<file path="src/rtl/seg_scan_driver.sv">
// ---------------------------------------------------------------------------
// seg_scan_driver
//
// Time-multiplexed driver for a row of common-anode 7-segment hex digits.
// A free-running divider paces the scan. Each digit is shown for 2^DIV_W
// clocks, and the first clock of every digit slot is blanked to suppress
// ghosting. Host writes land in a shadow register. They are promoted to the
// active register only at a frame boundary, so a frame is never torn.
//
// Parameters
//   DIGITS  number of multiplexed digits (1..16)
//   DIV_W   scan divider width; one digit slot = 2^DIV_W clocks (2..24)
//
// Ports
//   clk      single clock, rising edge
//   rst_n    asynchronous active-low reset
//   data     4*DIGITS hex nibbles, nibble k drives digit k
//   points   per-digit decimal point, 1 = lit
//   enable   per-digit enable, 0 = digit fully dark
//   load     one-cycle strobe capturing data/points/enable into the shadow
//   pending  shadow holds values not yet committed to the display
//   seg_n    active-low segments {p,g,f,e,d,c,b,a}
//   an_n     active-low digit select, at most one bit low
//
// Optional feature (macro SEG_BLINK_EN)
//   Adds input blink[DIGITS-1:0], which is shadowed and committed with the
//   other fields. It also adds a 6-bit frame counter. Blinking digits are dark
//   while bit 5 of that counter is set.
// ---------------------------------------------------------------------------
module seg_scan_driver #(
  parameter int DIGITS = 8,
  parameter int DIV_W  = 17
) (
  input  logic                  clk,
  input  logic                  rst_n,
  input  logic [4*DIGITS-1:0]   data,
  input  logic [DIGITS-1:0]     points,
  input  logic [DIGITS-1:0]     enable,
`ifdef SEG_BLINK_EN
  input  logic [DIGITS-1:0]     blink,
`endif
  input  logic                  load,
  output logic                  pending,
  output logic [7:0]            seg_n,
  output logic [DIGITS-1:0]     an_n
);

  localparam int IDX_W = (DIGITS > 1) ? $clog2(DIGITS) : 1;
  localparam logic [IDX_W-1:0] LAST_IDX = IDX_W'(DIGITS - 1);

  // Active-high segment pattern {g,f,e,d,c,b,a} for one hex nibble.
  function automatic logic [6:0] hex_font(input logic [3:0] nib);
    case (nib)
      4'h0:    hex_font = 7'b011_1111;
      4'h1:    hex_font = 7'b000_0110;
      4'h2:    hex_font = 7'b101_1011;
      4'h3:    hex_font = 7'b100_1111;
      4'h4:    hex_font = 7'b110_0110;
      4'h5:    hex_font = 7'b110_1101;
      4'h6:    hex_font = 7'b111_1101;
      4'h7:    hex_font = 7'b000_0111;
      4'h8:    hex_font = 7'b111_1111;
      4'h9:    hex_font = 7'b110_1111;
      4'hA:    hex_font = 7'b111_0111;
      4'hB:    hex_font = 7'b111_1100;
      4'hC:    hex_font = 7'b011_1001;
      4'hD:    hex_font = 7'b101_1110;
      4'hE:    hex_font = 7'b111_1001;
      default: hex_font = 7'b111_0001;
    endcase
  endfunction

  logic [DIV_W-1:0]    div;
  logic [IDX_W-1:0]    idx;

  logic [4*DIGITS-1:0] shadow_data,   active_data;
  logic [DIGITS-1:0]   shadow_points, active_points;
  logic [DIGITS-1:0]   shadow_enable, active_enable;

  logic                tick;
  logic                wrap;
  logic                commit;
  logic                dark;
  logic [3:0]          cur_nib;
  logic [7:0]          seg_d;
  logic [DIGITS-1:0]   an_d;

  assign tick    = &div;
  assign wrap    = tick && (idx == LAST_IDX);
  assign commit  = wrap && pending;
  assign cur_nib = active_data[4*idx +: 4];

`ifdef SEG_BLINK_EN
  logic [DIGITS-1:0] shadow_blink, active_blink;
  logic [5:0]        frame_cnt;

  assign dark = !active_enable[idx] || (active_blink[idx] && frame_cnt[5]);

  always_ff @(posedge clk or negedge rst_n) begin
    if (!rst_n) begin
      shadow_blink <= '0;
      active_blink <= '0;
      frame_cnt    <= '0;
    end else begin
      if (commit) active_blink <= shadow_blink;
      if (load)   shadow_blink <= blink;
      if (wrap)   frame_cnt    <= frame_cnt + 6'd1;
    end
  end
`else
  assign dark = !active_enable[idx];
`endif

  // Next output values are decoded from the current digit. On a tick cycle
  // idx is about to move, so the select lines stay blank for one clock.
  always_comb begin
    // NOTE: every combinational output gets a default first, so no path can
    // leave it unassigned and infer a latch.
    seg_d = 8'hFF;
    an_d  = '1;
    if (!dark) seg_d = ~{active_points[idx], hex_font(cur_nib)};
    if (!tick) an_d[idx] = 1'b0;
  end

  // Scan timing and output registers.
  always_ff @(posedge clk or negedge rst_n) begin
    if (!rst_n) begin
      div   <= '0;
      idx   <= '0;
      seg_n <= 8'hFF;
      an_n  <= '1;
    end else begin
      // NOTE: state is updated with non-blocking assignments, so every
      // right-hand side samples the value held before this edge.
      div   <= div + DIV_W'(1);
      seg_n <= seg_d;
      an_n  <= an_d;
      if (tick) idx <= (idx == LAST_IDX) ? '0 : idx + IDX_W'(1);
    end
  end

  // Double-buffered frame contents. Commit happens only at the frame wrap.
  // A load on that same edge refills the shadow and keeps pending set.
  always_ff @(posedge clk or negedge rst_n) begin
    if (!rst_n) begin
      // NOTE: these are plain flops, not a RAM, so they are reset. The display
      // must come up dark and any uncommitted host data is discarded.
      shadow_data   <= '0;
      shadow_points <= '0;
      shadow_enable <= '0;
      active_data   <= '0;
      active_points <= '0;
      active_enable <= '0;
      pending       <= 1'b0;
    end else begin
      if (commit) begin
        active_data   <= shadow_data;
        active_points <= shadow_points;
        active_enable <= shadow_enable;
        pending       <= 1'b0;
      end
      if (load) begin
        shadow_data   <= data;
        shadow_points <= points;
        shadow_enable <= enable;
        pending       <= 1'b1;
      end
    end
  end

endmodule

</file>
<file path="config.mk">
export PLATFORM = asap7
export DESIGN_NAME = seg_scan_driver
export DESIGN_NICKNAME = d
export VERILOG_FILES = /design/src/rtl/seg_scan_driver.sv
export SDC_FILE = /design/constraint.sdc
export NUM_CORES = 1
export LEC_CHECK = 0
export BUFFER_PORTS_ARGS = -buffer_cell BUFx2_ASAP7_75t_R
export CAP_MARGIN = 20
export CORE_UTILIZATION = 50
export CORNER = TC
export DETAILED_ROUTE_END_ITERATION = 7
export GPL_TIMING_DRIVEN = 0
export HOLD_SLACK_MARGIN = 5.0
export PLACE_DENSITY = 0.68
export SLEW_MARGIN = 40
export SYNTH_ARGS = -nofsm -noshare
export SYNTH_HDL_FRONTEND = slang
export SYNTH_SLANG_ARGS = --single-unit
</file>
<file path="constraint.sdc">
# times in ps, capacitances in fF
create_clock -name clk -period 1201 [get_ports clk]
set_clock_uncertainty 10 [all_clocks]
set_input_delay 240.2 -clock clk [delete_from_list [all_inputs] [get_ports clk]]
set_output_delay 240.2 -clock clk [all_outputs]
set_load 3 [all_outputs]
</file>
<file path="asap7_excerpts/config.mk">
# Excerpt of asap7/config.mk
# A value set with ?= is a default, which the design's own settings replace.
export DONT_USE_CELLS          = *x1p*_ASAP7* *xp*_ASAP7*
export DONT_USE_CELLS          += SDF* ICG*
export PLACE_DENSITY ?= 0.60
export MIN_ROUTING_LAYER       ?= M2
export MIN_CLK_ROUTING_LAYER   ?= M4
export MAX_ROUTING_LAYER       ?= M7
</file>
<file path="asap7_excerpts/tech.lef">
# Excerpt of asap7/lef/asap7_tech_1x_201209.lef
LAYER M2
  TYPE ROUTING ;
  DIRECTION HORIZONTAL ;
  WIDTH 0.018 ;
  PITCH 0.045 0.036 ;
END M2
LAYER M3
  TYPE ROUTING ;
  DIRECTION VERTICAL ;
  PITCH 0.036 ;
  WIDTH 0.018 ;
END M3
LAYER M4
  TYPE ROUTING ;
  DIRECTION HORIZONTAL ;
  PITCH 0.048 ;
  WIDTH 0.024 ;
END M4
LAYER M5
  TYPE ROUTING ;
  DIRECTION VERTICAL ;
  PITCH 0.048 ;
  WIDTH 0.024 ;
END M5
LAYER M6
  TYPE ROUTING ;
  DIRECTION HORIZONTAL ;
  PITCH 0.064 ;
  WIDTH 0.032 ;
END M6
LAYER M7
  TYPE ROUTING ;
  DIRECTION VERTICAL ;
  PITCH 0.064 ;
  WIDTH 0.032 ;
  TYPE ROUTING ;
  DIRECTION VERTICAL ;
END M7
# Excerpt of asap7/lef/asap7sc7p5t_28_R_1x_220121a.lef
SITE asap7sc7p5t
  CLASS CORE ;
  SIZE 0.054 BY 0.270 ;
END asap7sc7p5t
</file>
<file path="asap7_excerpts/setRC.tcl">
# Excerpt of asap7/setRC.tcl
# kohm/um and fF/um, for estimates until the routed wires are extracted.
set_layer_rc -layer M2 -resistance 4.62311E-02 -capacitance 1.84542E-01
set_layer_rc -layer M3 -resistance 3.63251E-02 -capacitance 1.53955E-01
set_layer_rc -layer M4 -resistance 2.03083E-02 -capacitance 1.89434E-01
set_layer_rc -layer M5 -resistance 1.93005E-02 -capacitance 1.71593E-01
set_layer_rc -layer M6 -resistance 1.18619E-02 -capacitance 1.76146E-01
set_layer_rc -layer M7 -resistance 1.25311E-02 -capacitance 1.47030E-01
set_wire_rc -signal -resistance 3.23151E-02 -capacitance 1.73323E-01
set_wire_rc -clock -resistance 5.13971E-02 -capacitance 1.44549E-01
</file>
<file path="asap7_excerpts/cells.lib">
/* An excerpt, not the whole library; the values are those that the flow read. It holds, for a
   selection of cell families, the type with the most instances after synthesis of run 1. Some cells
   of the worst setup path after layout of run 1 are included. Some of that path's arcs have their
   delay table, in full. The other tables are samples, cut to their first index points. Units and
   nominal conditions, the same in each file, are given once. Other cells, attributes and tables are
   omitted. */
/* asap7/lib/NLDM/asap7sc7p5t_AO_RVT_TT_nldm_211120.lib.gz */
library (asap7sc7p5t_AO_RVT_TT_nldm_211120) {
  delay_model : table_lookup;
  capacitive_load_unit (1,ff);
  leakage_power_unit : "1pW";
  time_unit : "1ps";
  voltage_unit : "1V";
  nom_temperature : 25;
  nom_voltage : 0.7;
  operating_conditions (PVT_0P7V_25C) {
    process : 1;
    temperature : 25;
    voltage : 0.7;
  }
  cell (AO21x1_ASAP7_75t_R) {
    area : 0.08748;
    leakage_power () {
      value : 121.333;
    }
    pin (Y) {
      direction : output;
      function : "(A1 * A2) + (B)";
      max_capacitance : 46.08;
    }
    pin (A1) {
      direction : input;
      capacitance : 0.556025;
      rise_capacitance : 0.556025;
      fall_capacitance : 0.547479;
    }
    pin (A2) {
      direction : input;
      capacitance : 0.57002;
      rise_capacitance : 0.57002;
      fall_capacitance : 0.56961;
    }
    pin (B) {
      direction : input;
      capacitance : 0.570737;
      rise_capacitance : 0.56451;
      fall_capacitance : 0.570737;
    }
  }
}
/* asap7/lib/NLDM/asap7sc7p5t_SEQ_RVT_TT_nldm_220123.lib */
library (asap7sc7p5t_SEQ_RVT_TT_nldm_220123) {
  lu_table_template (delay_template_7x7) {
    variable_1 : input_net_transition;
    variable_2 : total_output_net_capacitance;
  }
  power_lut_template (passive_power_template_7x1) {
    variable_1 : input_transition_time;
  }
  cell (DFFASRHQNx1_ASAP7_75t_R) {
    area : 0.37908;
    leakage_power () {
      value : 288.555;
    }
    pin (QN) {
      direction : output;
      function : "IQN";
      max_capacitance : 46.08;
      timing () {
        related_pin : "CLK";
        timing_sense : non_unate;
        timing_type : rising_edge;
        cell_fall (delay_template_7x7) {
          index_1 ("5, 10, 20, 40, 80, 160, 320");
          index_2 ("0.72, 1.44, 2.88, 5.76, 11.52, 23.04, 46.08");
          values ( \
            "52.3163, 58.133, 67.2161, 80.6453, 102.26, 141.037, 216.121", \
            "54.0278, 59.8579, 68.9454, 82.3745, 103.994, 142.767, 217.848", \
            "57.3852, 63.2169, 72.3062, 85.7377, 107.359, 146.133, 221.215", \
            "63.0432, 68.8819, 77.9739, 91.4094, 113.046, 151.79, 226.828", \
            "71.2421, 77.1001, 86.1947, 99.6339, 121.274, 160.028, 235.072", \
            "82.509, 88.3227, 97.4044, 110.844, 132.466, 171.227, 246.26", \
            "97.6352, 103.419, 112.47, 125.896, 147.549, 186.348, 261.403" \
          );
        }
      }
    }
    pin (CLK) {
      direction : input;
      capacitance : 0.462899;
      rise_capacitance : 0.462899;
      fall_capacitance : 0.461096;
      internal_power () {
        when : "(!D * !RESETN * !SETN * !QN)";
        rise_power (passive_power_template_7x1) {
          index_1 ("5, 10, 20");
          values ( \
            "0.267014, 0.264108, 0.259228" \
          );
        }
      }
    }
    pin (D) {
      direction : input;
      capacitance : 0.561679;
      rise_capacitance : 0.561679;
      fall_capacitance : 0.558755;
    }
    pin (RESETN) {
      direction : input;
      capacitance : 0.73979;
      rise_capacitance : 0.73979;
      fall_capacitance : 0.737324;
    }
    pin (SETN) {
      direction : input;
      capacitance : 1.07945;
      rise_capacitance : 1.07724;
      fall_capacitance : 1.07945;
    }
    ff (IQN,IQNN) {
      clear : "!SETN";
      clocked_on : "CLK";
      next_state : "!D";
      preset : "!RESETN";
    }
  }
}
/* asap7/lib/NLDM/asap7sc7p5t_SIMPLE_RVT_TT_nldm_211120.lib.gz */
library (asap7sc7p5t_SIMPLE_RVT_TT_nldm_211120) {
  lu_table_template (delay_template_7x7_x1) {
    variable_1 : input_net_transition;
    variable_2 : total_output_net_capacitance;
  }
  power_lut_template (power_template_7x7_x1) {
    variable_1 : input_transition_time;
    variable_2 : total_output_net_capacitance;
  }
  cell (AND2x2_ASAP7_75t_R) {
    area : 0.08748;
    leakage_power () {
      value : 149.786;
    }
    pin (Y) {
      direction : output;
      function : "(A * B)";
      max_capacitance : 92.16;
      timing () {
        related_pin : "B";
        timing_sense : positive_unate;
        timing_type : combinational;
        cell_fall (delay_template_7x7_x1) {
          index_1 ("5, 10, 20, 40, 80, 160, 320");
          index_2 ("1.44, 2.88, 5.76, 11.52, 23.04, 46.08, 92.16");
          values ( \
            "19.0076, 22.1021, 27.4, 37.0981, 55.9564, 93.4625, 168.359", \
            "20.6979, 23.8095, 29.1045, 38.8141, 57.6798, 95.1968, 170.106", \
            "24.3725, 27.4639, 32.7735, 42.4365, 61.305, 98.8263, 173.737", \
            "30.8326, 34.0313, 39.3245, 49.0644, 67.8802, 105.382, 180.273", \
            "39.9316, 43.3393, 48.9381, 58.8166, 77.7734, 115.191, 190.062", \
            "52.7046, 56.5145, 62.5248, 72.6568, 91.5942, 129.17, 203.843", \
            "70.514, 74.9035, 81.5415, 92.181, 111.274, 148.692, 223.792" \
          );
        }
      }
      internal_power () {
        related_pin : "B";
        rise_power (power_template_7x7_x1) {
          index_1 ("5, 10");
          index_2 ("1.44, 2.88");
          values ( \
            "0.175097, 0.183024", \
            "0.171715, 0.179555" \
          );
        }
      }
    }
    pin (A) {
      direction : input;
      capacitance : 0.483326;
      rise_capacitance : 0.483326;
      fall_capacitance : 0.470103;
    }
    pin (B) {
      direction : input;
      capacitance : 0.526322;
      rise_capacitance : 0.526025;
      fall_capacitance : 0.526322;
    }
  }
  cell (OR4x1_ASAP7_75t_R) {
    area : 0.10206;
    pin (Y) {
      direction : output;
      function : "(A) + (B) + (C) + (D)";
      max_capacitance : 46.08;
      timing () {
        related_pin : "D";
        timing_sense : positive_unate;
        timing_type : combinational;
        cell_fall (delay_template_7x7_x1) {
          index_1 ("5, 10, 20, 40, 80, 160, 320");
          index_2 ("0.72, 1.44, 2.88, 5.76, 11.52, 23.04, 46.08");
          values ( \
            "36.674, 40.7448, 47.3437, 58.3922, 78.1093, 115.792, 190.54", \
            "37.6846, 41.7428, 48.3407, 59.393, 79.099, 116.809, 191.546", \
            "39.549, 43.6281, 50.2253, 61.2706, 80.98, 118.685, 193.412", \
            "42.9612, 47.0284, 53.5922, 64.6341, 84.3385, 122.039, 196.768", \
            "47.8582, 52.0525, 58.8766, 70.0989, 89.9795, 127.712, 202.461", \
            "54.7942, 59.236, 66.3184, 77.8726, 98.0583, 136.125, 210.858", \
            "65.7483, 70.5089, 78.165, 90.1969, 110.737, 148.931, 224.166" \
          );
        }
      }
    }
    pin (A) {
      direction : input;
      capacitance : 0.596175;
      rise_capacitance : 0.596175;
      fall_capacitance : 0.592498;
    }
    pin (B) {
      direction : input;
      capacitance : 0.551855;
      rise_capacitance : 0.541074;
      fall_capacitance : 0.551855;
    }
    pin (C) {
      direction : input;
      capacitance : 0.547777;
      rise_capacitance : 0.537029;
      fall_capacitance : 0.547777;
    }
    pin (D) {
      direction : input;
      capacitance : 0.567232;
      rise_capacitance : 0.554792;
      fall_capacitance : 0.567232;
    }
  }
}
</file>
After elaboration in Yosys (flattened, before gate mapping)
Memory sizes are Yosys's and may differ from the RTL's.
Index checks and enable logic that the tools add are counted.
Storage, ports and cells
  memories kept: 1
  register bits: 133
  logic and storage cells: 37
  ROM bits: 112
Cells by class
  magnitude comparators: 2
  eq/ne operators: 1
  shift operators: 1
  add/sub/neg operators: 2
  reductions and logical operators: 5
  bitwise logic cells: 2
  multiplexer cells: 12
Memory list
  (no name shown): depth 16, bits a word 7, read ports 1, clocked after memory_dff 0, write ports 0, RTL line 53  | case (nib)
Operator list (count)
  32-bit by 6-bit variable part select with 4-bit output: 1
  17-bit by 1-bit adder with 17-bit output (second input constant): 1
  17-bit AND reduction: 1
  8-bit 2-to-1 mux: 2
  8-bit inverter: 2
  7-bit 2-to-1 mux: 1
  1-bit binary-select mux with 3-bit select: 2
  1-bit 2-to-1 mux: 5
  3-bit by 4-bit less-than comparator with 1-bit output (second input constant): 1
  3-bit by 1-bit adder with 3-bit output (second input constant): 1
  1-bit demux with 3-bit select: 1
  3-bit == test (second input constant): 1
  3-bit by 1-bit >= comparator with 1-bit output (second input constant): 1
  1-bit logical AND: 3
  3-bit 2-to-1 mux: 1
  2-bit nonzero test: 1

Logic depth before layout (Yosys ltp)
Gate-level depths: netlist of run 1.
  depth in word-level cells: 6
  mapped depth: 10
  gate-level depth less buffers: 7

Worst setup path before layout of run 1
OpenSTA, ideal clock, no wires.
  path kind: register to register
  start point: register div[0]
  end point: register active_enable[0]
  library setup time: 24.1 ps
  slack: 768.0 ps
  stages on the path, launching flop included: 10
  path buffers: 2
  arrival: 399.0 ps
  data required time: 1166.9 ps
  path through: DFFASRHQNx1 OR4x1 OR4x1 OR4x1 OR2x2 OR5x1 BUFx6f BUFx4f AND2x2 AOI21x1
On the way
  word-level cells in the longest chain between the ends: 3
Ends and longest elaborated chain
  from (decl): RTL line 73  | logic [DIV_W-1:0] div;
  from (signal assigned): RTL line 135  | div <= div + DIV_W'(1);
  17-bit AND reduction: RTL line 88  | assign tick = &div;
  1-bit logical AND: RTL line 89  | assign wrap = tick && (idx == LAST_IDX);
  1-bit logical AND: RTL line 90  | assign commit = wrap && pending;
  to (signal assigned): RTL line 159  | active_enable <= shadow_enable;
  to (decl): RTL line 78  | logic [DIGITS-1:0] shadow_enable, active_enable;
Every way passes these cells.
A chain may end at the register's enable or synchronous reset.

Worst setup path after layout of run 1
  start point: register div[0]
  end point: register active_data[27]
On the way
  word-level cells in the longest chain between the ends: 3
Ends and longest elaborated chain
  17-bit AND reduction: RTL line 88
  1-bit logical AND: RTL line 89
  1-bit logical AND: RTL line 90
  to (signal assigned): RTL line 157  | active_data <= shadow_data;
  to (decl): RTL line 76  | logic [4*DIGITS-1:0] shadow_data, active_data;
Every way passes these cells.

Use of the excerpt's cells after synthesis of run 1
Instances and area
  DFFASRHQNx1: count 133, area of all instances 50.418 um2
  AND2x2: count 76, area of all instances 6.648 um2
  AO21x1: count 67, area of all instances 5.861 um2
  OR4x1: count 10, area of all instances 1.021 um2
  types not in the excerpt (21): count 263, area of all instances 25.121 um2
  all cells: count 549, area of all instances 89.069 um2

Worst setup path after layout of run 1, arc by arc
Loads are pin plus wire capacitance. Wire resistance can move a delay away from a plain table lookup.
Launch
  path kind: register to register
  launch clock arrival: 81.8 ps
Arc by arc
  DFFASRHQNx1: pins CLK -> QN, edge in and out rise -> fall, wire delay to the input 0.0 ps, input slew 15.1 ps, output load 4.04 fF, arc delay 76.0 ps, arrival at the output 157.8 ps
  OR4x1: pins D -> Y, edge in and out fall -> fall, wire delay to the input 0.2 ps, input slew 47.2 ps, output load 3.68 fF, arc delay 57.4 ps, arrival at the output 215.3 ps
  OR4x1: pins D -> Y, edge in and out fall -> fall, wire delay to the input 0.5 ps, input slew 35.7 ps, output load 4.49 fF, arc delay 58.8 ps, arrival at the output 274.5 ps
  OR4x1: pins C -> Y, edge in and out fall -> fall, wire delay to the input 0.5 ps, input slew 41.6 ps, output load 3.73 fF, arc delay 56.8 ps, arrival at the output 331.8 ps
  OR2x2: pins B -> Y, edge in and out fall -> fall, wire delay to the input 0.7 ps, input slew 36.5 ps, output load 2.59 fF, arc delay 34.8 ps, arrival at the output 367.3 ps
  OR5x1: pins E -> Y, edge in and out fall -> fall, wire delay to the input 0.5 ps, input slew 16.0 ps, output load 2.74 fF, arc delay 58.6 ps, arrival at the output 426.5 ps
  BUFx6f: pins A -> Y, edge in and out fall -> fall, wire delay to the input 0.2 ps, input slew 31.3 ps, output load 8.14 fF, arc delay 28.0 ps, arrival at the output 454.6 ps
  BUFx4f: pins A -> Y, edge in and out fall -> fall, wire delay to the input 0.3 ps, input slew 15.7 ps, output load 7.23 fF, arc delay 25.2 ps, arrival at the output 480.2 ps
  AND2x2: pins B -> Y, edge in and out fall -> fall, wire delay to the input 1.6 ps, input slew 18.4 ps, output load 1.22 fF, arc delay 23.3 ps, arrival at the output 505.0 ps
  AOI21x1: pins B -> Y, edge in and out fall -> rise, wire delay to the input 0.1 ps, input slew 9.6 ps, output load 0.84 fF, arc delay 12.1 ps, arrival at the output 517.2 ps
End of the path
  arrival: 517.3 ps
  data required time: 1252.5 ps
  slack: 735.2 ps

==> results of run 1 <==
-- worst register-to-register path, stage delays in order (launching register included) --
cell and delay (ps):
DFFASRHQNx1 76, OR4x1 58, OR4x1 59, OR4x1 57
OR2x2 35, OR5x1 59, BUFx6f 28, BUFx4f 26
AND2x2 25, AOI21x1 12
-- flip-flops by register name (all words and copies together), names as in the netlist --
register	flops
active_data	32
active_enable	8
active_points	8
an_n	8
div	17
idx	3
pending	1
seg_n	8
shadow_data	32
shadow_enable	8
shadow_points	8
-- final cells by class --
cell class	instances	area share (%)
tap	98	2.630
multi-input combinational	354	32.03
sequential	133	46.40
tie	133	5.354
inverter	29	1.167
clock inverter	9	0.7246
buffer	32	2.335
clock buffer	23	4.053
timing repair buffer	68	5.301
-- metal layers --
layer  track usage (%)  vias up  wire length [µm]
M1                   -     2120                 -
M4               2.845       54               122
M6                   0        0                 0
M7                   0        -                 0
M5               3.065        0                57
M2               20.30     3101               614
M3               17.25      255               782
-- cells in the mapped netlist, drive strengths merged --
master | number | area [µm²]
AND2 | 76 | 6.648
AO21 | 67 | 5.861
OR5 | 1 | 0.1166
OA211 | 10 | 1.166
OAI21 | 5 | 0.5832
AO221 | 5 | 0.7290
OA22 | 2 | 0.2916
DFFASRHQN | 133 | 50.42
AOI21 | 51 | 5.949
AND3 | 4 | 0.3499
OR2 | 8 | 0.6998
TIEHI | 1 | 0.04374
OR3 | 17 | 1.487
OR4 | 10 | 1.021
NAND2 | 19 | 1.662
NOR2 | 56 | 4.899
INV | 29 | 1.268
BUF | 32 | 2.537
OAI22 | 4 | 0.5832
OA21 | 5 | 0.5103
XOR2 | 10 | 1.604
XNOR2 | 4 | 0.6415
-- how the worst min path moves through the flow --
stage / slack (ps) / startpoint / end
after CTS: 46 / shadow_data[4]$_DFFE_PN0P_ / active_data[4]$_DFFE_PN0P_
after global placement: 48 / div[15]$_DFF_PN0_ / div[15]$_DFF_PN0_
after detailed placement: 49 / div[15]$_DFF_PN0_ / div[15]$_DFF_PN0_
after floorplan: 45 / div[15]$_DFF_PN0_ / div[15]$_DFF_PN0_
after global routing: 47 / shadow_data[26]$_DFFE_PN0P_ / active_data[26]$_DFFE_PN0P_
final: 45 / shadow_data[26]$_DFFE_PN0P_ / active_data[26]$_DFFE_PN0P_
-- per-stage QoR --
step | setup slack, ps | util (%) | cell area [µm²]
4_1_cts | 737.5 | 61.82 | 108.7
2_1_floorplan | 768.0 | - | 94.84
5_1_grt | 722.4 | 61.82 | 108.7
3_3_place_gp | 605.2 | 58.33 | 102.5
3_5_place_dp | 734.2 | 58.87 | 103.5
6_report | 735.2 | 61.82 | 108.7
-- cells by family (layout without fill, tap and decap cells) --
family / Yosys count / count (layout) / synth area share, %
xor gates and xnor gates: 14 / 14 / 2.521
AOI/OAI and AO/OA: 149 / 149 / 17.60
DFF: 133 / 133 / 56.61
other: 1 / 133 / 0.04911
buffers and inverters: 61 / 161 / 4.272
and+or+nand+nor: 191 / 191 / 18.96
-- power by group through the flow --
stage	Combinational, mW	Clock (mW)	Sequential [mW]
after floorplan	0.0106	0	0.0989
after global placement	0.0165	0	0.0997
after detailed placement	0.0177	0	0.0996
after CTS	0.0178	0.134	0.0976
after global routing	0.0191	0.138	0.0978
final	0.0179	0.133	0.0975
==> metrics.txt, run 1 <==
outcome=finished, final reports clean; Clock transition at path regs=15 ps; setup tns final=0 ps; fin cells=879; critical path's most frequent cell=OR4x1; leakage=82.60 nW; Initial Util=50.68%; CTS Buf Count=17; PD cells=2284 mW/mm²; via-per-instance ratio=6.291; Avg WL per Cell=1.794 µm; Yosys reg bits=133; row count=49; GRT overflow=0; CTS root buf=BUFx4; vias in the first global route=5300; CTS tree=done; Seq pwr share=39.3%; Pint=0.1789 mW; reported net switching power=0.06913 mW; DRT iter0 DRCs=171; Yosys cell types=25; # Post-CTS Setup Buffers=0; total global-route track usage=8.803%; Worst Reg-to-Reg Cells=9; first-pass GRT wire length=2.618 mm; worst slew pin tran=96.95 ps; nets=819; most frequent cells in the layout=133 x DFFASRHQNx1, 133 x TIEHIx1, 92 x BUFx2; Placed Cells=847; residual DRC count=0; PortBufs=66; H-tree Lvls=4; cells after synthesis=549; yosys warns=1; register area=50.42 µm²; GPL Wtd Cong=0.5454; ant diodes=0; Slew Limit Fails=0; Post-Synthesis Cell Area=89.07 µm²; placed wire-length estimate=1.163 mm; post-cts resize count=0; worst-path cell chain=OR4x1 > OR4x1 > OR4x1 > OR2x2 > OR5x1 > BUFx6f > BUFx4f > AND2x2 > AOI21x1; fillers=934; chip height=15.35 µm; unrepaired setup endpoints after global routing=no; required time worst endpoint=1253 ps; Setup crit end kind=flip-flop; CP startpoint kind=flip-flop; max_cap viols=0; antenna viol nets, final=0; first-pass iteration count of the detailed router=4; combinational fraction of design power=7.2%; overall power=0.2481 mW; Sink Count=133; Die W=15.35 µm; Fin. Hold Viols=0; Slowest Stage Delay on Critical Path=76 ps; DIE AREA=235.5 µm²; CTS max path bufs=2; slew margin rel.=69.70%; fin crit share=38.78%; cell family with most CP delay=simple AND/OR/NAND/NOR gates; Worst EP arrival=517 ps; clock share of power=53.5%; r2r endpoint=active_data[27]$_DFFE_PN0P_; core area=175.7 µm²; hold_buf cts=0; Peak Freq=2147 MHz; Routed Wire Length=1.577 mm; Syn Area/Cell=0.1622 µm²; Max IR drop VDD=0.8802 mV; Clock Latency Late Sink=84 ps; Reg-to-Reg Start=div[0]$_DFF_PN0_; share of layout cells above drive strength 1=31.63%; worst hold slack=45.21 ps; hold path depth=1; CP startpoint=div[0]$_DFF_PN0_; sequential fraction of the synthesis area=56.61%; synthesis-to-layout area growth=21.98%; # IOs=68; buffers and inverters on the worst path=2; crit path kind=flip-flop to flip-flop; stages on the worst setup path=9; DR vias=5530; Max FO, Critical Path=10; crit path time final=465.8 ps; Sw Ratio=27.86%; slowest stage cell, crit path=DFFASRHQNx1; r2r setup slk=735 ps; largest net degree at the start of global routing=54; area of the multi-input gates=34.80 µm²; Hold Path Class=flip-flop to flip-flop; setup violators final=0; worst setup path endpoint=active_data[27]$_DFFE_PN0P_
Power figures use the tool's default switching activity.
==> run 2: changes to the inputs <==
ABC_AREA = 1   (was not set)
PLACE_DENSITY = 0.7   (was 0.68)
clock period = 390 ps   (was 1201 ps; I/O delays follow)
==> run 2 against run 1 <==
Net effect: synthesized area up 22%; first-iteration DRC count shrank 32%; sequential share of layout area fell by 8.4 points; critical path depth decreased by 1; cell area rose by 22%; total power grew to 3.1 times the previous value; die area grew 19%; hold slack got worse by 30 ps; combinational power rose to 4.1 times the previous value; flip-flop and latch count unchanged; core utilization grew 0.17 points; critical path type unchanged; largest power group unchanged.
==> metrics.txt, run 2 <==
outcome=finished, final reports clean; combinational fraction of design power=9.5%; vias in the first global route=6650; Routed Wire Length=1.883 mm; unrepaired setup endpoints after global routing=no; M4 routed WL=150 µm; setup tns final=0 ps; adder-cell share of the synthesized area=0%; GPL Wtd Cong=0.5309; worst slew pin tran=107.5 ps; r2r setup slk=64 ps; ant diodes=0; chip height=16.74 µm; Yosys cell types=33; Yosys reg bits=133; crit path kind=flip-flop to flip-flop; CP startpoint kind=flip-flop; placed wire-length estimate=1.403 mm; Peak Freq=3070 MHz; Slew Limit Fails=0; CTS Buf Count=17; CTS tree=done; Simple-Gate Fraction of Synth Area=23.78%; slew margin rel.=66.41%; PD cells=5841 mW/mm²; share of layout cells above drive strength 1=23.86%; Max FO, Critical Path=10; Initial Util=50.74%; most frequent cells in the layout=138 x INVx1, 137 x NOR2x1, 137 x BUFx2; Syn Area/Cell=0.1443 µm²; top-count cell post-synth=INVx1; WL M3=954 µm; Pint=0.5448 mW; Hold Path Class=input port to asynchronous set/reset pin; sequential fraction of the synthesis area=46.40%; H-tree Lvls=4; largest cells by area after synthesis=DFFASRHQNx1 46%, NOR2x1 11%, AOI21x1 7.7%; setup violators final=0; antenna viol nets, final=0; Post-Synthesis Cell Area=108.7 µm²; Clock Latency Late Sink=84 ps; yosys warns=1; required time worst endpoint=443 ps; xor/xnor share of the synthesized area=1.919%; largest area contributor in the netlist=DFFASRHQNx1; max_cap viols=0; Worst EP arrival=378 ps; leakage=99.68 nW; DIE AREA=280.3 µm²; Clock transition at path regs=16 ps; Seq pwr share=38.2%; clock share of power=52.3%; first-pass GRT wire length=3.155 mm; Yosys top cell area share=46.40%; core area=214.2 µm²; row count=54; synthesis-to-layout area growth=22.17%; main combinational cell family by area after synthesis=simple AND/OR/NAND/NOR gates; Fin. Hold Viols=0; residual DRC count=0; Top FF cell, synth=DFFASRHQNx1; largest registers=active_data x32, shadow_data x32, div x17; Die W=16.74 µm; DRT iter0 DRCs=117; Compound-Gate Fraction of Synth Area=17.34%; GRT overflow=0; total global-route track usage=8.732%; DR vias=6813; largest net degree at the start of global routing=57; asr flop ratio synth=100.0%; via-per-instance ratio=5.961; CTS max path bufs=2; crit path time final=325.7 ps; # IOs=68; Max IR drop VDD=2.729 mV; CTS root buf=BUFx4; overall power=0.7754 mW; PortBufs=66; reported net switching power=0.2304 mW; Sw Ratio=29.72%; M2 Wirelength=727 µm; fin crit share=83.51%; Setup crit end kind=flip-flop; first-pass iteration count of the detailed router=4; nets=1073; Avg WL per Cell=1.647 µm; most common cell after layout, fill and taps aside=INVx1; cells after synthesis=753; Post-synth top cells=138 x INVx1, 137 x NOR2x1, 133 x DFFASRHQNx1, 72 x AOI21x1, 55 x AO21x1; Sink Count=133
-- run 2: changes by cell type after synthesis, sizes merged, moves of 21 or more --
| cell | delta |
|---|---|
| AOI21 | +21 |
| INV | +116 |
| OAI21 | +23 |
| NOR2 | +87 |
| AND2 | -66 |
| NOR3 | +48 |
-- run 2: layer usage --
metal  up-vias  share of wire, %  GRT usage (%)
M7           -                 0              0
M6           0                 0              0
M5           0               2.7          2.434
M4          48               8.0          2.295
M3         299                51          17.61
M2        3730                39          20.53
M1        2736                 -              -
-- run 2: critical path, cell delays in order (launching register included) --
cell and delay (ps):
DFFASRHQNx1 73, NOR2x2 22, NAND2x2 22, NOR2x2 21, AND2x4 27, NAND3x2 26, BUFx2 55, NOR3x1 28
NOR2x1 14
-- run 2: through the flow --
step | cell area, µm² | instances | hold WS [ps] | setup slack (ps) | util (%)
floorplan | 114.4 | 885 | 41.33 | 96.19 | -
global placement | 122.4 | 1059 | 45.57 | -58.09 | 57.16
detailed placement | 123.4 | 1061 | 46.78 | 66.10 | 57.61
CTS | 132.8 | 1143 | 14.70 | 65.75 | 61.99
global route | 132.8 | 1143 | 12.16 | 51.42 | 61.99
finish | 132.8 | 1143 | 15.34 | 64.32 | 61.99
-- run 2: cell families after synthesis --
logic type,after synthesis
simple gates,244
xor+xnor,13
compound gates,174
other cells,1
buf+inv,188
flops,133
-- run 2: final timing paths --
kind	startpoint	end	cells past startpoint
max in group asynchronous	rst_n	seg_n[5]$_DFF_PN1_	4
min in group clk	points[3]	shadow_points[3]$_DFFE_PN0P_	3
max	div[0]$_DFF_PN0_	active_data[20]$_DFFE_PN0P_	8
max reg2reg	div[0]$_DFF_PN0_	active_data[20]$_DFFE_PN0P_	8
min	rst_n	shadow_enable[2]$_DFFE_PN0P_	3
min reg2reg	div[0]$_DFF_PN0_	div[0]$_DFF_PN0_	0
-- run 2: what timing repair did --
action | 4_1_cts | 5_1_grt
setup buffers | 0 | 0
hold buffers | 50 | 0
hold endpoints to repair | 70 | 0
resized for setup | 0 | 0
-- run 2: area by class of cell --
type	instances	area, µm²
inverter	145	6.474
sequential	133	50.42
clock inverter	11	1.706
buffer	43	4.972
multi-input combinational	431	46.76
timing repair buffer	118	9.433
tap	108	3.149
clock buffer	21	4.024
tie	133	5.817
fill	1150	81.40
-- run 2: power by group through the flow --
stage,combinational (mW),sequential [mW],clock [mW]
floorplan,0.0414,0.301,0
global placement,0.0610,0.303,0
detailed placement,0.0646,0.302,0
CTS,0.0732,0.296,0.411
global route,0.0786,0.297,0.424
finish,0.0734,0.296,0.406
==> run 3: changes to the inputs <==
PLACE_DENSITY = 0.67   (was 0.7)
clock period = 310 ps   (was 390 ps; I/O delays follow)
==> run 3 against run 2 <==
Net effect: core utilization up 3.5 points; flip-flop and latch count did not move; non-clock buffer count is 85 higher; sequential share of layout area decreased by 2.0 points; die area did not move; hold slack better by 1.9 ps; critical path depth increased by 1; largest cell class unchanged; final cell count grew 7.3%.
==> metrics.txt, run 3 (same netlist as run 2, synthesis figures left out) <==
register area=50.42 µm²; first-pass iteration count of the detailed router=3; M2 Wirelength=762 µm; Clock Latency Late Sink=85 ps; crit path kind=flip-flop to flip-flop; Max FO, Critical Path=10; final core utilization=65.45%; CTS max path bufs=2; max_cap viols=0; largest registers=active_data x32, shadow_data x32, div x17; DRT iter0 DRCs=99; required time worst endpoint=363 ps; CTS tree=done; Seq pwr share=38.2%; DIE AREA=280.3 µm²; WL M3=1.035 mm; via-per-instance ratio=5.892; setup violators final=0; core area=214.2 µm²; slew margin rel.=64.78%; M4 routed WL=119 µm; Hold Path Class=input port to asynchronous set/reset pin; residual DRC count=0; Max IR drop VDD=3.736 mV; outcome=finished, final reports clean; vias in the first global route=6779; final instance area=140.2 µm²; Sink Count=133; placed wire-length estimate=1.408 mm; area of the multi-input gates=47.12 µm²; # IOs=68; worst slew pin tran=112.7 ps; Worst EP arrival=358 ps; PD cells=6959 mW/mm²; Setup crit end kind=flip-flop; Placement Setup Slack=-17.03 ps; worst setup margin=5.358 ps; H-tree Lvls=4; Avg WL per Cell=1.606 µm; Initial Util=50.74%; first-pass GRT wire length=3.199 mm; most frequent cells in the layout=179 x BUFx2, 138 x INVx1, 133 x NOR2x1, 133 x DFFASRHQNx1, 133 x TIEHIx1; reported net switching power=0.2824 mW; critical path's most frequent cell=BUFx6f; share of layout cells above drive strength 1=30.21%; unrepaired setup endpoints after global routing=yes; Clock transition at path regs=16 ps; largest net degree at the start of global routing=61; fin cells=1227; chip height=16.74 µm; DR vias=7230; setup tns final=0 ps; Slowest Stage Delay on Critical Path=60 ps; CTS root buf=BUFx4; Pint=0.6929 mW; combinational fraction of design power=10.5%; crit path time final=304.6 ps; Slew Limit Fails=0; row count=54; fillers=1178; PortBufs=66; total global-route track usage=8.859%; Routed Wire Length=1.970 mm; nets=1158; leakage=113.8 nW; Die W=16.74 µm; most common cell after layout, fill and taps aside=BUFx2; CP startpoint kind=flip-flop; Peak Freq=3283 MHz; worst hold slack=17.19 ps; worst-path cell chain=BUFx6f > BUFx12f > NAND2x2 > INVx1 > AO221x1 > OAI22x1 > BUFx6f > AOI21x1 > NAND2x1; placed cell areas=123.4 µm²; GPL Wtd Cong=0.5365; fin crit share=98.27%; ant diodes=0; synthesis-to-layout area growth=28.98%; overall power=0.9754 mW; antenna viol nets, final=0; max layer used=M5; clock share of power=51.3%; Fin. Hold Viols=0; Placed Cells=1061; slowest stage cell, crit path=DFFASRHQNx1; CTS Buf Count=17; GRT overflow=0; Sw Ratio=28.95%
==> run 3: changes by cell type in the layout (fill, tap and decap cells not counted), moves of 2 or more <==
cell / change
NOR2x1: -4
BUFx4f: +3
NAND2x2: +2
BUFx6f: +5
BUFx10: -2
NOR2x2: +4
INVx3: +3
NAND2x1: -2
BUFx8: +2
BUFx2: +42
BUFx3: +32
BUFx12f: +3
==> run 3: power by group through the flow <==
stage	clock network [mW]	registers (mW)	logic [mW]
3_3_place_gp	0	0.381	0.0775
2_1_floorplan	0	0.379	0.0521
4_1_cts	0.506	0.373	0.102
5_1_grt	0.519	0.373	0.109
6_report	0.500	0.373	0.103
3_5_place_dp	0	0.380	0.0818
==> run 3: critical path: cells and delay by family (launching register included) <==
kind            cells  cell delay [ps]
flops               1               59
buf+inv             4              101
compound gates      3               71
simple gates        2               36
==> run 3: routing by layer <==
metal	track usage, %	vias to the layer above
M7	0	-
M6	0	0
M5	2.708	0
M4	2.142	54
M3	18.81	263
M2	19.66	4008
M1	-	2905
==> run 3: area by class of cell <==
type	instances	share of cell area, %
Clock buffer	21	2.923
Tap cell	108	2.247
Timing Repair Buffer	203	11.63
Sequential cell	133	35.97
Multi-Input combinational cell	431	33.62
Buffer	43	4.067
Clock inverter	10	0.7594
Tie cell	133	4.151
Inverter	145	4.629
==> run 3: repair_timing <==
item,in CTS,in global routing
cloned,0,1
hold buffers,97,2
pin swaps,3,10
resized for setup,12,19
endpoints found under the hold margin,70,2
setup buffers,9,26
setup endpoints to repair,47,55
==> run 3: final timing paths <==
check	slack (ps)	startpoint	depth (start not counted)	end
max	5	idx[0]$_DFFE_PN0P_	9	seg_n[6]$_DFF_PN1_
max reg2reg	5	idx[0]$_DFFE_PN0P_	9	seg_n[6]$_DFF_PN1_
min reg2reg	57	active_points[1]$_DFFE_PN0P_	3	active_points[1]$_DFFE_PN0P_
min in group clk	20	data[5]	4	shadow_data[5]$_DFFE_PN0P_
min	17	rst_n	4	shadow_enable[3]$_DFFE_PN0P_
max in group asynchronous	164	rst_n	5	an_n[7]$_DFF_PN1_
